--- src/rtl/proc_control_fsm_pkg.sv ---
// proc_control_fsm_pkg: step codes, opcodes and IR field positions for the bus processor control unit
package proc_control_fsm_pkg;
    typedef enum logic [1:0] {T0, T1, T2, T3} state_t;
    localparam int IR_W = 9;
    localparam int OP_HI = 8;
    localparam int OP_LO = 6;
    localparam int X_HI = 5;
    localparam int X_LO = 3;
    localparam int Y_HI = 2;
    localparam int Y_LO = 0;
    localparam logic [2:0] OP_MV = 3'b000;
    localparam logic [2:0] OP_MVI = 3'b001;
    localparam logic [2:0] OP_ADD = 3'b010;
    localparam logic [2:0] OP_SUB = 3'b011;
endpackage

--- src/rtl/proc_control_fsm_dec3to8.sv ---
// dec3to8: 3-bit register index to 8-bit one-hot select
//   w  in  3  register index
//   en in  1  enable; all outputs 0 when low
//   y  out 8  one-hot select (bit w)
module dec3to8 (
    input  logic [2:0] w,
    input  logic       en,
    output logic [7:0] y
);
    assign y = en ? 8'b1 << w : 8'b0;
endmodule

--- src/rtl/proc_control_fsm.sv ---
// proc_control_fsm: multicycle control unit sequencing R0..R7, A, G and the shared bus
//   Clock  in   clock, posedge
//   Resetn in   async reset, active-low
//   Run    in   start request, sampled only in T0
//   DIN    in   data / instruction word, IR <= DIN[DATA_W-1 -: 9]
//   Rin    out  one-hot register load enables
//   Rout   out  one-hot register bus-drive selects
//   DINout, Gout out  DIN / G drive the bus
//   Ain, Gin     out  load A / load G
//   AddSub out  0 = A+bus, 1 = A-bus
//   IRin   out  IR load strobe
//   Done   out  last step of an instruction
module proc_control_fsm
    import proc_control_fsm_pkg::*;
#(
    parameter int DATA_W = 16,
    parameter int NREG = 8
) (
    input  logic              Clock,
    input  logic              Resetn,
    input  logic              Run,
    input  logic [DATA_W-1:0] DIN,
    output logic [NREG-1:0]   Rin,
    output logic [NREG-1:0]   Rout,
    output logic              DINout,
    output logic              Gout,
    output logic              Ain,
    output logic              Gin,
    output logic              AddSub,
    output logic              IRin,
    output logic              Done
);
    state_t          state, state_next;
    logic [IR_W-1:0] ir;
    logic [2:0]      op;
    logic [7:0]      rx, ry;

    assign op = ir[OP_HI:OP_LO];

    dec3to8 dec_x (.w(ir[X_HI:X_LO]), .en(Resetn), .y(rx));
    dec3to8 dec_y (.w(ir[Y_HI:Y_LO]), .en(Resetn), .y(ry));

    always_ff @(posedge Clock or negedge Resetn)
        if (!Resetn) begin
            state <= T0;
            ir <= '0;
        end else begin
            state <= state_next;
            if (IRin) ir <= DIN[DATA_W-1 -: IR_W];
        end

    always_comb begin
        state_next = T0;
        Rin = '0;
        Rout = '0;
        DINout = 1'b0;
        Gout = 1'b0;
        Ain = 1'b0;
        Gin = 1'b0;
        AddSub = 1'b0;
        IRin = 1'b0;
        Done = 1'b0;
        case (state)
            T0: begin
                // Resetn gating keeps every output low while reset is held
                IRin = Run & Resetn;
                state_next = Run ? T1 : T0;
            end
            T1: case (op)
                OP_MV: begin
                    Rout = ry;
                    Rin = rx;
                    Done = 1'b1;
                end
                OP_MVI: begin
                    DINout = 1'b1;
                    Rin = rx;
                    Done = 1'b1;
                end
                OP_ADD, OP_SUB: begin
                    Rout = rx;
                    Ain = 1'b1;
                    state_next = T2;
                end
                default: Done = 1'b1;
            endcase
            T2: begin
                Rout = ry;
                Gin = 1'b1;
                AddSub = op == OP_SUB;
                state_next = T3;
            end
            T3: begin
                Gout = 1'b1;
                Rin = rx;
                Done = 1'b1;
            end
            default: state_next = T0;
        endcase
    end
endmodule

--- config.mk ---
export PLATFORM = asap7
export DESIGN_NAME = proc_control_fsm
export DESIGN_NICKNAME = d
export VERILOG_FILES = /design/src/rtl/proc_control_fsm_pkg.sv /design/src/rtl/proc_control_fsm_dec3to8.sv /design/src/rtl/proc_control_fsm.sv
export SDC_FILE = /design/constraint.sdc
export NUM_CORES = 1
export LEC_CHECK = 0
export BUFFER_PORTS_ARGS = -buffer_cell BUFx2_ASAP7_75t_R
export CORE_MARGIN = 1.5
export CORE_UTILIZATION = 48
export CORNER = WC
export CTS_CLUSTER_SIZE = 16
export DETAILED_ROUTE_END_ITERATION = 8
export PLACE_DENSITY = 0.87
export SLEW_MARGIN = 20
export SYNTH_ARGS = -nofsm -noshare
export SYNTH_HDL_FRONTEND = slang
export SYNTH_SLANG_ARGS = --single-unit
--- constraint.sdc ---
# times in ps, capacitances in fF
create_clock -name Clock -period 525 [get_ports Clock]
set_clock_uncertainty 15 [all_clocks]
set_input_delay 157.5 -clock Clock [delete_from_list [all_inputs] [get_ports Clock]]
set_output_delay 157.5 -clock Clock [all_outputs]
set_load 10 [all_outputs]
==> impl_table.tex, run 1 <==
\begin{tabular}{lr}
\hline
Metric & Value \\
\hline
\multicolumn{2}{l}{\textbf{Clock tree}} \\
Clock tree from TritonCTS & built \\
Clk sink count & 11 \\
Clock buffer count from CTS & 3 \\
Clock buffer depth & 2 \\
Clock transition at the registers of the reported paths & 33 ps \\
Source-to-sink clock delay at the later pin of the worst-skew pair & 60 ps \\
Root buf cell & BUFx2 \\
H-Tree Level Count & 1 \\
Hold buffer count at CTS & 0 \\
\multicolumn{2}{l}{\textbf{Critical path}} \\
Critical R2R Launch & state[0] \\
Critical-path maximum fanout & 4 \\
Register-to-register setup slack & 113 ps \\
CP Data Arrival Time & 395 ps \\
Worst Setup SP & state[0] \\
Worst Path Required & 353 ps \\
Crit path launch type & flop \\
Category of the worst setup path capture point & output port \\
Critical setup path kind & flop to output port \\
RR Endpoint & ir[2] \\
Worst Reg-to-Reg Cells & 4 \\
End point of the critical path & Rout[3] \\
\multicolumn{2}{l}{\textbf{Logic synthesis}} \\
Post-synth ARST share & 1.00 \\
Synthesis warning total & 1 \\
Synth top cells by count & AND2x2, DFFASRHQNx1, INVx1, NOR2x1 \\
Synth top area share & 0.349 \\
Netlist cell types & 18 \\
Primary flip-flop cell chosen by synthesis mapping & DFFASRHQNx1 \\
Number of cells produced by synthesis & 99 \\
Synth area leader & DFFASRHQNx1 \\
Dominant cells by area after synthesis & DFFASRHQNx1, AND2x2, AO32x1 \\
Number of synthesized register bits & 11 \\
Share of synthesized area occupied by flip-flops and latches & 0.349 \\
Mapped Avg Cell Area & 0.121 sq um \\
Count leader, synth & AND2x2 \\
Post-Syn Area & 11.9 sq um \\
\multicolumn{2}{l}{\textbf{Layout}} \\
\# fillers & 117 \\
Proportion of layout cells with a drive suffix above 1 & 0.513 \\
Synthesis-to-layout area growth & 49.1\% \\
Final non-filler cell area & 17.8 sq um \\
Fin util & 0.737 \\
Final \#Nets & 170 \\
Antenna cell count & 0 \\
\multicolumn{2}{l}{\textbf{Routing}} \\
Remaining number of nets flagged by the antenna check after routing & 0 \\
Residual DRC & 0 \\
Vias & 1123 \\
DR iter-0 viols & 45 \\
Vias per cell & 6.04 \\
Number of iterations in the first detailed-routing pass & 3 \\
Drt total wl & 293 microns \\
Detail-routed net length per standard cell & 1.58 microns \\
\multicolumn{2}{l}{\textbf{Timing}} \\
Fmax & 1.76 GHz \\
Number of pins exceeding their max-slew limit in the final report & 0 \\
Setup repair after global routing missed its margin & true \\
Hold violation count in the final report & 0 \\
Clock period minus final worst setup slack & 567 ps \\
Final number of setup-violating endpoints & 18 \\
Minimum setup slack in the final design & -42.4 ps \\
Final worst-path cycle share & 1.08 \\
Rel. slew slack & 0.644 \\
Sum of negative setup slack & -524 ps \\
Least-Margin Pin Slew & 114 ps \\
\multicolumn{2}{l}{\textbf{Floorplan}} \\
Die H & 7.99 microns \\
Site row count & 18 \\
Area of the core region & 24.1 sq um \\
Die footprint & 63.8 sq um \\
I/O Pins & 42 \\
Floorplan die width & 7.99 microns \\
Starting density of the core & 0.495 \\
\multicolumn{2}{l}{\textbf{Global routing}} \\
Number of global-route vias before repair & 1017 \\
Gr usage total & 0.0562 \\
Global route overflow & 0 \\
Wire length of the first global-routing pass & 473 microns \\
Pin count of the biggest net entering global routing & 19 \\
\multicolumn{2}{l}{\textbf{Pwr}} \\
Static Leakage & 286 nW \\
Post-route total power & 0.146 mW \\
Max rail drop VDD & 4060 uV \\
Power density normalized to cell area & 8180 nW/um\^{}2 \\
\multicolumn{2}{l}{\textbf{Place}} \\
Placed instance area & 15.5 sq um \\
Global placer's final weighted congestion & 0.474 \\
Number of buffers inserted by port buffering & 34 \\
Placed wire-length estimate after detailed placement & 228 microns \\
\multicolumn{2}{l}{\textbf{Hold path}} \\
Worst hold path class & primary input to flop \\
\multicolumn{2}{l}{\textbf{Flow run}} \\
Total of max-cap violations & 0 \\
\multicolumn{2}{l}{\textbf{Status}} \\
Violations in the final reports & setup timing \\
Status & finished, violations left \\
\hline
\end{tabular}
-- timing repair --
action | 4_1_cts | 5_1_grt
resized for setup | 58 | 11
pin swaps | 13 | 1
endpoints found under the setup margin | 19 | 21
setup buffers | 4 | 1
-- critical path, stage by stage, from the launching register on --
cell	delay, ps
DFFASRHQNx1	117
INVx5	19
AND4x1	52
AO32x1	55
AO32x1	51
BUFx6f	38
-- report_power, final --
group | total [mW] | internal, mW | switching [mW]
clock | 0.0124 | 0.00599 | 0.00638
sequential | 0.0423 | 0.0315 | 0.0107
combinational | 0.0911 | 0.0405 | 0.0503
total | 0.146 | 0.0780 | 0.0674
-- final cells by class --
cell class	instances	area, sq um	share of cell area
well taps	36	1.05	0.0590
flip-flops and latches	11	4.17	0.234
tie cells	11	0.481	0.0270
clock buffers	4	0.292	0.0164
inverters	12	0.583	0.0328
repair buffers	50	5.22	0.293
multi-input cells	62	6.01	0.337
-- layer usage --
layer | global-route usage | wire (microns)
M2 | 0.105 | 95
M3 | 0.119 | 149
M4 | 0.0169 | 32
M5 | 0.0324 | 15
M6 | 0 | 0
M7 | 0 | 0
-- registers in the layout, summed over array words and instances (netlist names) --
register,cells
ir,9
state,2
-- placed cells by master, fill, tap and decap left out --
master / n
AO21x1: 8
NOR2x1: 10
AO32x1: 9
TIEHIx1: 11
AND3x1: 7
BUFx2: 30
AND4x1: 4
AO21x2: 1
DFFASRHQNx1: 11
NAND2x1: 2
INVx1: 11
AND2x2: 13
AND4x2: 3
OA21x2: 3
OR2x2: 1
BUFx3: 3
BUFx6f: 21
INVx5: 1
AND3x4: 1
-- kinds of logic (layout without fill, tap and decap cells) --
kind of cell,after synthesis,after routing,synth area share
compound gates,21,21,0.179
buf+inv,25,66,0.158
flops,11,11,0.349
other cells,1,11,0.00366
simple gates,41,41,0.310
-- through the flow --
stage	hold slack, ps	setup slack (ps)	std cells
floorplan	102	-5.09	109
global placement	105	-18.7	177
detailed placement	106	-20.6	177
CTS	108	-36.4	185
global route	105	-51.0	186
finish	109	-42.4	186
-- worst min-delay path by stage --
| stage | depth (start not counted) | end | slack (ps) | start |
|---|---|---|---|---|
| global route | 2 | ir[6] | 105 | DIN[13] |
| CTS | 2 | ir[8] | 108 | DIN[15] |
| floorplan | 2 | ir[0] | 102 | ir[0] |
| finish | 2 | ir[8] | 109 | DIN[15] |
| detailed placement | 2 | ir[7] | 106 | ir[7] |
| global placement | 2 | ir[7] | 105 | ir[7] |
No activity file was read; power rests on OpenSTA's default activity.
==> inputs of run 2 (changes only) <==
BUFFER_PORTS_ARGS = not set   (was -buffer_cell BUFx2_ASAP7_75t_R)
CORE_MARGIN = 1   (was 1.5)
CORE_UTILIZATION = 56   (was 48)
DONT_BUFFER_PORTS = 1   (was not set)
PLACE_DENSITY = 0.8   (was 0.87)
==> impl_table.tex, run 2 (synthesis gave the netlist of run 1 again) <==
\begin{tabular}{lr}
\hline
Metric & Value \\
\hline
\multicolumn{2}{l}{\textbf{Global routing}} \\
Wire length of the first global-routing pass & 364 microns (was 473 microns) \\
Global route overflow & 0 (unchanged) \\
Number of global-route vias before repair & 858 (was 1017) \\
Gr usage total & 0.0667 (was 0.0562) \\
Pin count of the biggest net entering global routing & 21 (was 19) \\
\multicolumn{2}{l}{\textbf{Layout}} \\
Final \#Nets & 143 (was 170) \\
Flip-flop count of the largest register, all copies and words added & 9 (unchanged) \\
Proportion of layout cells with a drive suffix above 1 & 0.415 (was 0.513) \\
Most frequent cells in the layout & BUFx6f, DFFASRHQNx1, TIEHIx1 (was BUFx2, BUFx6f, AND2x2) \\
Area of all sequential standard cells & 4.17 sq um (unchanged) \\
Multi-input gate area & 6.42 sq um (was 6.01 sq um) \\
Most common cell after layout, fill and taps aside & BUFx6f (was BUFx2) \\
Synthesis-to-layout area growth & 30.8\% (was 49.1\%) \\
Antenna cell count & 0 (unchanged) \\
Largest registers & ir x9, state x2 (unchanged) \\
Register with the most flip-flops & ir (unchanged) \\
\# fillers & 100 (was 117) \\
\multicolumn{2}{l}{\textbf{Routing}} \\
Vias per cell & 6.26 (was 6.04) \\
Vias & 971 (was 1123) \\
Drt total wl & 237 microns (was 293 microns) \\
Remaining number of nets flagged by the antenna check after routing & 0 (unchanged) \\
Residual DRC & 0 (unchanged) \\
Detail-routed net length per standard cell & 1.53 microns (was 1.58 microns) \\
DR iter-0 viols & 18 (was 45) \\
Number of iterations in the first detailed-routing pass & 2 (was 3) \\
\multicolumn{2}{l}{\textbf{Clock tree}} \\
Clock transition at the registers of the reported paths & 33 ps (about the same) \\
H-Tree Level Count & 1 (unchanged) \\
Hold buffer count at CTS & 0 (unchanged) \\
Clock tree from TritonCTS & built (unchanged) \\
Source-to-sink clock delay at the later pin of the worst-skew pair & 60 ps (about the same) \\
Clock buffer count from CTS & 3 (unchanged) \\
Clk sink count & 11 (unchanged) \\
Root buf cell & BUFx2 (unchanged) \\
Clock buffer depth & 2 (unchanged) \\
\multicolumn{2}{l}{\textbf{Timing}} \\
Least-Margin Pin Slew & 111 ps (was 114 ps) \\
Fmax & 1.73 GHz (was 1.76 GHz) \\
Rel. slew slack & 0.654 (was 0.644) \\
Minimum setup slack in the final design & -52.3 ps (was -42.4 ps) \\
Hold violation count in the final report & 0 (unchanged) \\
Worst hold slack across all endpoints & 43.0 ps (was 109 ps) \\
Setup repair after global routing missed its margin & true (unchanged) \\
Final number of setup-violating endpoints & 16 (was 18) \\
Number of pins exceeding their max-slew limit in the final report & 0 (unchanged) \\
Clock period minus final worst setup slack & 577 ps (was 567 ps) \\
Final worst-path cycle share & 1.10 (was 1.08) \\
\multicolumn{2}{l}{\textbf{Critical path}} \\
Critical-path maximum fanout & 4 (unchanged) \\
Worst Path Required & 353 ps (about the same) \\
Crit path launch type & flop (unchanged) \\
Critical setup path kind & flop to output port (unchanged) \\
Category of the worst setup path capture point & output port (unchanged) \\
CP Data Arrival Time & 405 ps (was 395 ps) \\
\multicolumn{2}{l}{\textbf{Flow run}} \\
Total of max-cap violations & 0 (unchanged) \\
\multicolumn{2}{l}{\textbf{Floorplan}} \\
Area of the core region & 19.8 sq um (was 24.1 sq um) \\
I/O Pins & 42 (unchanged) \\
Die H & 6.62 microns (was 7.99 microns) \\
Starting density of the core & 0.602 (was 0.495) \\
Site row count & 16 (was 18) \\
Die footprint & 43.8 sq um (was 63.8 sq um) \\
Floorplan die width & 6.62 microns (was 7.99 microns) \\
\multicolumn{2}{l}{\textbf{Pwr}} \\
Power density normalized to cell area & 8730 nW/um\^{}2 (was 8180 nW/um\^{}2) \\
Static Leakage & 238 nW (was 286 nW) \\
Max rail drop VDD & 2910 uV (was 4060 uV) \\
Post-route total power & 0.136 mW (was 0.146 mW) \\
\multicolumn{2}{l}{\textbf{Status}} \\
Status & finished, violations left (unchanged) \\
Violations in the final reports & setup timing (unchanged) \\
\multicolumn{2}{l}{\textbf{Place}} \\
Number of buffers inserted by port buffering & 0 (was 34) \\
Global placer's final weighted congestion & 0.521 (was 0.474) \\
Placed wire-length estimate after detailed placement & 178 microns (was 228 microns) \\
\multicolumn{2}{l}{\textbf{Hold path}} \\
Worst hold path class & primary input to asynchronous set/reset pin (was primary input to flop) \\
\hline
\end{tabular}
[run 2: cell types whose count changed in the layout (fill, tap and decap cells not counted)]
cell | previous run | this run
INVx1 | 11 | 10
BUFx3 | 3 | 7
BUFx2 | 30 | 7
BUFx6f | 21 | 13
INVx2 | 0 | 1
AND2x2 | 13 | 6
AND2x4 | 0 | 7
[run 2: power breakdown]
part | switching, mW | leakage (nW) | internal, mW
Clock | 0.00640 | 3.77 | 0.00599
Sequential | 0.0125 | 25.9 | 0.0315
Combinational | 0.0459 | 208 | 0.0338
[run 2: worst paths after layout]
path / start / endpoint / slack (ps) / cells after the start
max reg2reg: state[0] / ir[2] / 160 / 4
min reg2reg: ir[0] / ir[0] / 106 / 2
max: state[1] / Rout[5] / -52 / 5
min in group Clock: DIN[14] / ir[7] / 83 / 1
max in group asynchronous: Resetn / ir[4] / 430 / 0
min: Resetn / ir[7] / 43 / 0
[run 2: metrics by stage]
stage	cell area, sq um	setup TNS, ps	instances	worst slack (ps)	utilization
detailed placement	14.0	0	143	4.02	0.707
global placement	14.0	0	143	13.9	0.707
CTS	14.9	-483	150	-50.3	0.752
global route	15.6	-862	155	-67.4	0.788
finish	15.6	-613	155	-52.3	0.788
floorplan	12.7	-7.44	109	-5.09	-
[run 2: worst max-delay path, stage by stage, from the launching register on]
cell	delay, ps
DFFASRHQNx1	111
BUFx3	41
AND4x1	49
AO32x1	56
AO32x1	48
BUFx6f	38
[run 2: layer usage]
layer  global-route usage  wire (microns)
M6                      0               0
M7                      0               0
M4                 0.0441              37
M3                  0.124             108
M5                 0.0361              13
M2                  0.126              77
[run 2: area by class of cell]
type / instances / area share
multi-input combinational: 62 / 0.411
sequential: 11 / 0.267
timing repair buffer: 23 / 0.175
tap: 32 / 0.0598
inverter: 12 / 0.0383
tie: 11 / 0.0308
clock buffer: 4 / 0.0187
[run 2: timing repair]
action	CTS	global route
setup buffers	3	5
endpoints found under the hold margin	0	0
cloned	0	0
pin swaps	11	5
endpoints found under the setup margin	17	18
resized for setup	11	11
==> inputs of run 3 (changes only) <==
BUFFER_PORTS_ARGS = -buffer_cell BUFx2_ASAP7_75t_R   (was not set)
CORE_UTILIZATION = 45   (was 56)
DONT_BUFFER_PORTS = not set   (was 1)
PLACE_DENSITY = 0.83   (was 0.8)
==> impl_table.tex, run 3 (synthesis gave the netlist of run 1 again) <==
\begin{tabular}{lr}
\hline
Metric & Value \\
\hline
\multicolumn{2}{l}{\textbf{Status}} \\
Status & finished, violations left (unchanged) \\
Violations in the final reports & setup timing (unchanged) \\
\multicolumn{2}{l}{\textbf{Critical path}} \\
Critical R2R Launch & state[0] (unchanged) \\
Worst Reg-to-Reg Cells & 4 (unchanged) \\
RR Endpoint & ir[2] (unchanged) \\
Crit path launch type & flop (unchanged) \\
Critical-path maximum fanout & 7 (was 4) \\
Register-to-register setup slack & 110 ps (was 160 ps) \\
Worst Path Required & 353 ps (about the same) \\
CP Data Arrival Time & 398 ps (was 405 ps) \\
CP max stage delay & 119 ps (was 111 ps) \\
Most numerous cell on the critical path & AO32x1 (unchanged) \\
Slowest stage cell, crit path & DFFASRHQNx1 (unchanged) \\
Critical path, cell by cell & BUFx2 -> AO32x1 -> AO32x1 -> BUFx6f (was BUFx3 -> AND4x1 -> AO32x1 -> AO32x1 -> BUFx6f) \\
Critical setup path kind & flop to output port (unchanged) \\
Category of the worst setup path capture point & output port (unchanged) \\
\multicolumn{2}{l}{\textbf{Hold path}} \\
Worst hold path class & primary input to asynchronous set/reset pin (unchanged) \\
\multicolumn{2}{l}{\textbf{Clock tree}} \\
Clock tree from TritonCTS & built (unchanged) \\
Clk sink count & 11 (unchanged) \\
Source-to-sink clock delay at the later pin of the worst-skew pair & 59 ps (was 60 ps) \\
Hold buffer count at CTS & 0 (unchanged) \\
H-Tree Level Count & 1 (unchanged) \\
Clock transition at the registers of the reported paths & 32 ps (was 33 ps) \\
Root buf cell & BUFx2 (unchanged) \\
Clock buffer depth & 2 (unchanged) \\
Clock buffer count from CTS & 3 (unchanged) \\
\multicolumn{2}{l}{\textbf{Timing}} \\
Setup repair after global routing missed its margin & true (unchanged) \\
Number of pins exceeding their max-slew limit in the final report & 0 (unchanged) \\
Minimum setup slack in the final design & -45.3 ps (was -52.3 ps) \\
Hold violation count in the final report & 0 (unchanged) \\
Sum of negative setup slack & -494 ps (was -613 ps) \\
Clock period minus final worst setup slack & 570 ps (was 577 ps) \\
Rel. slew slack & 0.646 (was 0.654) \\
Final number of setup-violating endpoints & 18 (was 16) \\
Worst hold slack across all endpoints & 70.8 ps (was 43.0 ps) \\
Fmax & 1.75 GHz (was 1.73 GHz) \\
Final worst-path cycle share & 1.09 (was 1.10) \\
Least-Margin Pin Slew & 113 ps (was 111 ps) \\
\multicolumn{2}{l}{\textbf{Layout}} \\
Flip-flop count of the largest register, all copies and words added & 9 (unchanged) \\
Antenna cell count & 0 (unchanged) \\
Multi-input gate area & 6.24 sq um (was 6.42 sq um) \\
Largest registers & ir x9, state x2 (unchanged) \\
Most frequent cells in the layout & BUFx2, BUFx6f, INVx1, DFFASRHQNx1, TIEHIx1 (was BUFx6f, DFFASRHQNx1, TIEHIx1) \\
Most common cell after layout, fill and taps aside & BUFx2 (was BUFx6f) \\
Area of all sequential standard cells & 4.17 sq um (unchanged) \\
Proportion of layout cells with a drive suffix above 1 & 0.510 (was 0.415) \\
\# fillers & 120 (was 100) \\
Register with the most flip-flops & ir (unchanged) \\
Synthesis-to-layout area growth & 52.4\% (was 30.8\%) \\
Final \#Nets & 169 (was 143) \\
\multicolumn{2}{l}{\textbf{Routing}} \\
DR iter-0 viols & 29 (was 18) \\
Remaining number of nets flagged by the antenna check after routing & 0 (unchanged) \\
Detail-routed net length per standard cell & 1.42 microns (was 1.53 microns) \\
Residual DRC & 0 (unchanged) \\
Vias & 1042 (was 971) \\
Drt total wl & 262 microns (was 237 microns) \\
Vias per cell & 5.63 (was 6.26) \\
Number of iterations in the first detailed-routing pass & 2 (unchanged) \\
\multicolumn{2}{l}{\textbf{Global routing}} \\
Wire length of the first global-routing pass & 424 microns (was 364 microns) \\
Global route overflow & 0 (unchanged) \\
Pin count of the biggest net entering global routing & 19 (was 21) \\
Number of global-route vias before repair & 1009 (was 858) \\
Gr usage total & 0.0662 (was 0.0667) \\
\multicolumn{2}{l}{\textbf{Place}} \\
Global placer's final weighted congestion & 0.482 (was 0.521) \\
Placed wire-length estimate after detailed placement & 205 microns (was 178 microns) \\
Number of buffers inserted by port buffering & 34 (was 0) \\
\multicolumn{2}{l}{\textbf{Pwr}} \\
Static Leakage & 310 nW (was 238 nW) \\
Power density normalized to cell area & 7920 nW/um\^{}2 (was 8730 nW/um\^{}2) \\
Max rail drop VDD & 2990 uV (was 2910 uV) \\
\multicolumn{2}{l}{\textbf{Floorplan}} \\
Die footprint & 51.1 sq um (was 43.8 sq um) \\
I/O Pins & 42 (unchanged) \\
Floorplan die width & 7.15 microns (was 6.62 microns) \\
Starting density of the core & 0.484 (was 0.602) \\
Area of the core region & 24.7 sq um (was 19.8 sq um) \\
Site row count & 18 (was 16) \\
Die H & 7.15 microns (was 6.62 microns) \\
\multicolumn{2}{l}{\textbf{Flow run}} \\
Total of max-cap violations & 0 (unchanged) \\
\hline
\end{tabular}
run 3: stage by stage:
stage	area [sq um]	power [mW]	utilization	setup slack, ps	cells
2_1_floorplan	12.7	0.111	-	-5.09	109
3_3_place_gp	15.5	0.119	0.629	-22.2	177
3_5_place_dp	15.5	0.121	0.629	-23.9	177
4_1_cts	17.8	0.141	0.720	-37.9	184
5_1_grt	18.2	0.149	0.738	-54.6	185
6_report	18.2	0.144	0.738	-45.3	185
run 3: worst max-delay path by stage:
stage | from | to | slack, ps | cells past startpoint
6_report | state[0] | Rout[7] | -45 | 4
5_1_grt | state[0] | Rout[7] | -55 | 4
4_1_cts | state[0] | Rout[6] | -38 | 5
3_5_place_dp | Resetn | Rout[4] | -24 | 5
3_3_place_gp | Resetn | Rout[4] | -22 | 5
2_1_floorplan | state[0] | Rout[0] | -5 | 7
run 3: power breakdown:
part	internal, mW	switching [mW]
Sequential	0.0315	0.0111
Combinational	0.0397	0.0492
Clock	0.00599	0.00630
Total	0.0773	0.0665
run 3: final cells by class:
type                    count  share of cell area
multi-input cells          62               0.343
repair buffers             49               0.296
flip-flops and latches     11               0.229
well taps                  36              0.0577
inverters                  12              0.0321
tie cells                  11              0.0264
clock buffers               4              0.0160
run 3: what timing repair did:
action                                  CTS  global route
endpoints found under the setup margin   18            20
pin swaps                                13             3
setup buffers                             3             1
resized for setup                        61            11
endpoints found under the hold margin     0             0
run 3: worst max-delay path, delay by kind of cell, from the launching register on:
family	cells	cell delay, ps
compound gates	2	117
buf+inv	2	100
flops	1	119
run 3: per-layer routing:
metal,wire length [microns],share of wire,vias up,GRT usage
M7,0,0,-,0
M6,0,0,0,0
M5,12,0.046,0,0.0287
M4,30,0.11,16,0.0323
M3,128,0.49,73,0.136
M2,90,0.34,533,0.127
M1,-,-,420,-
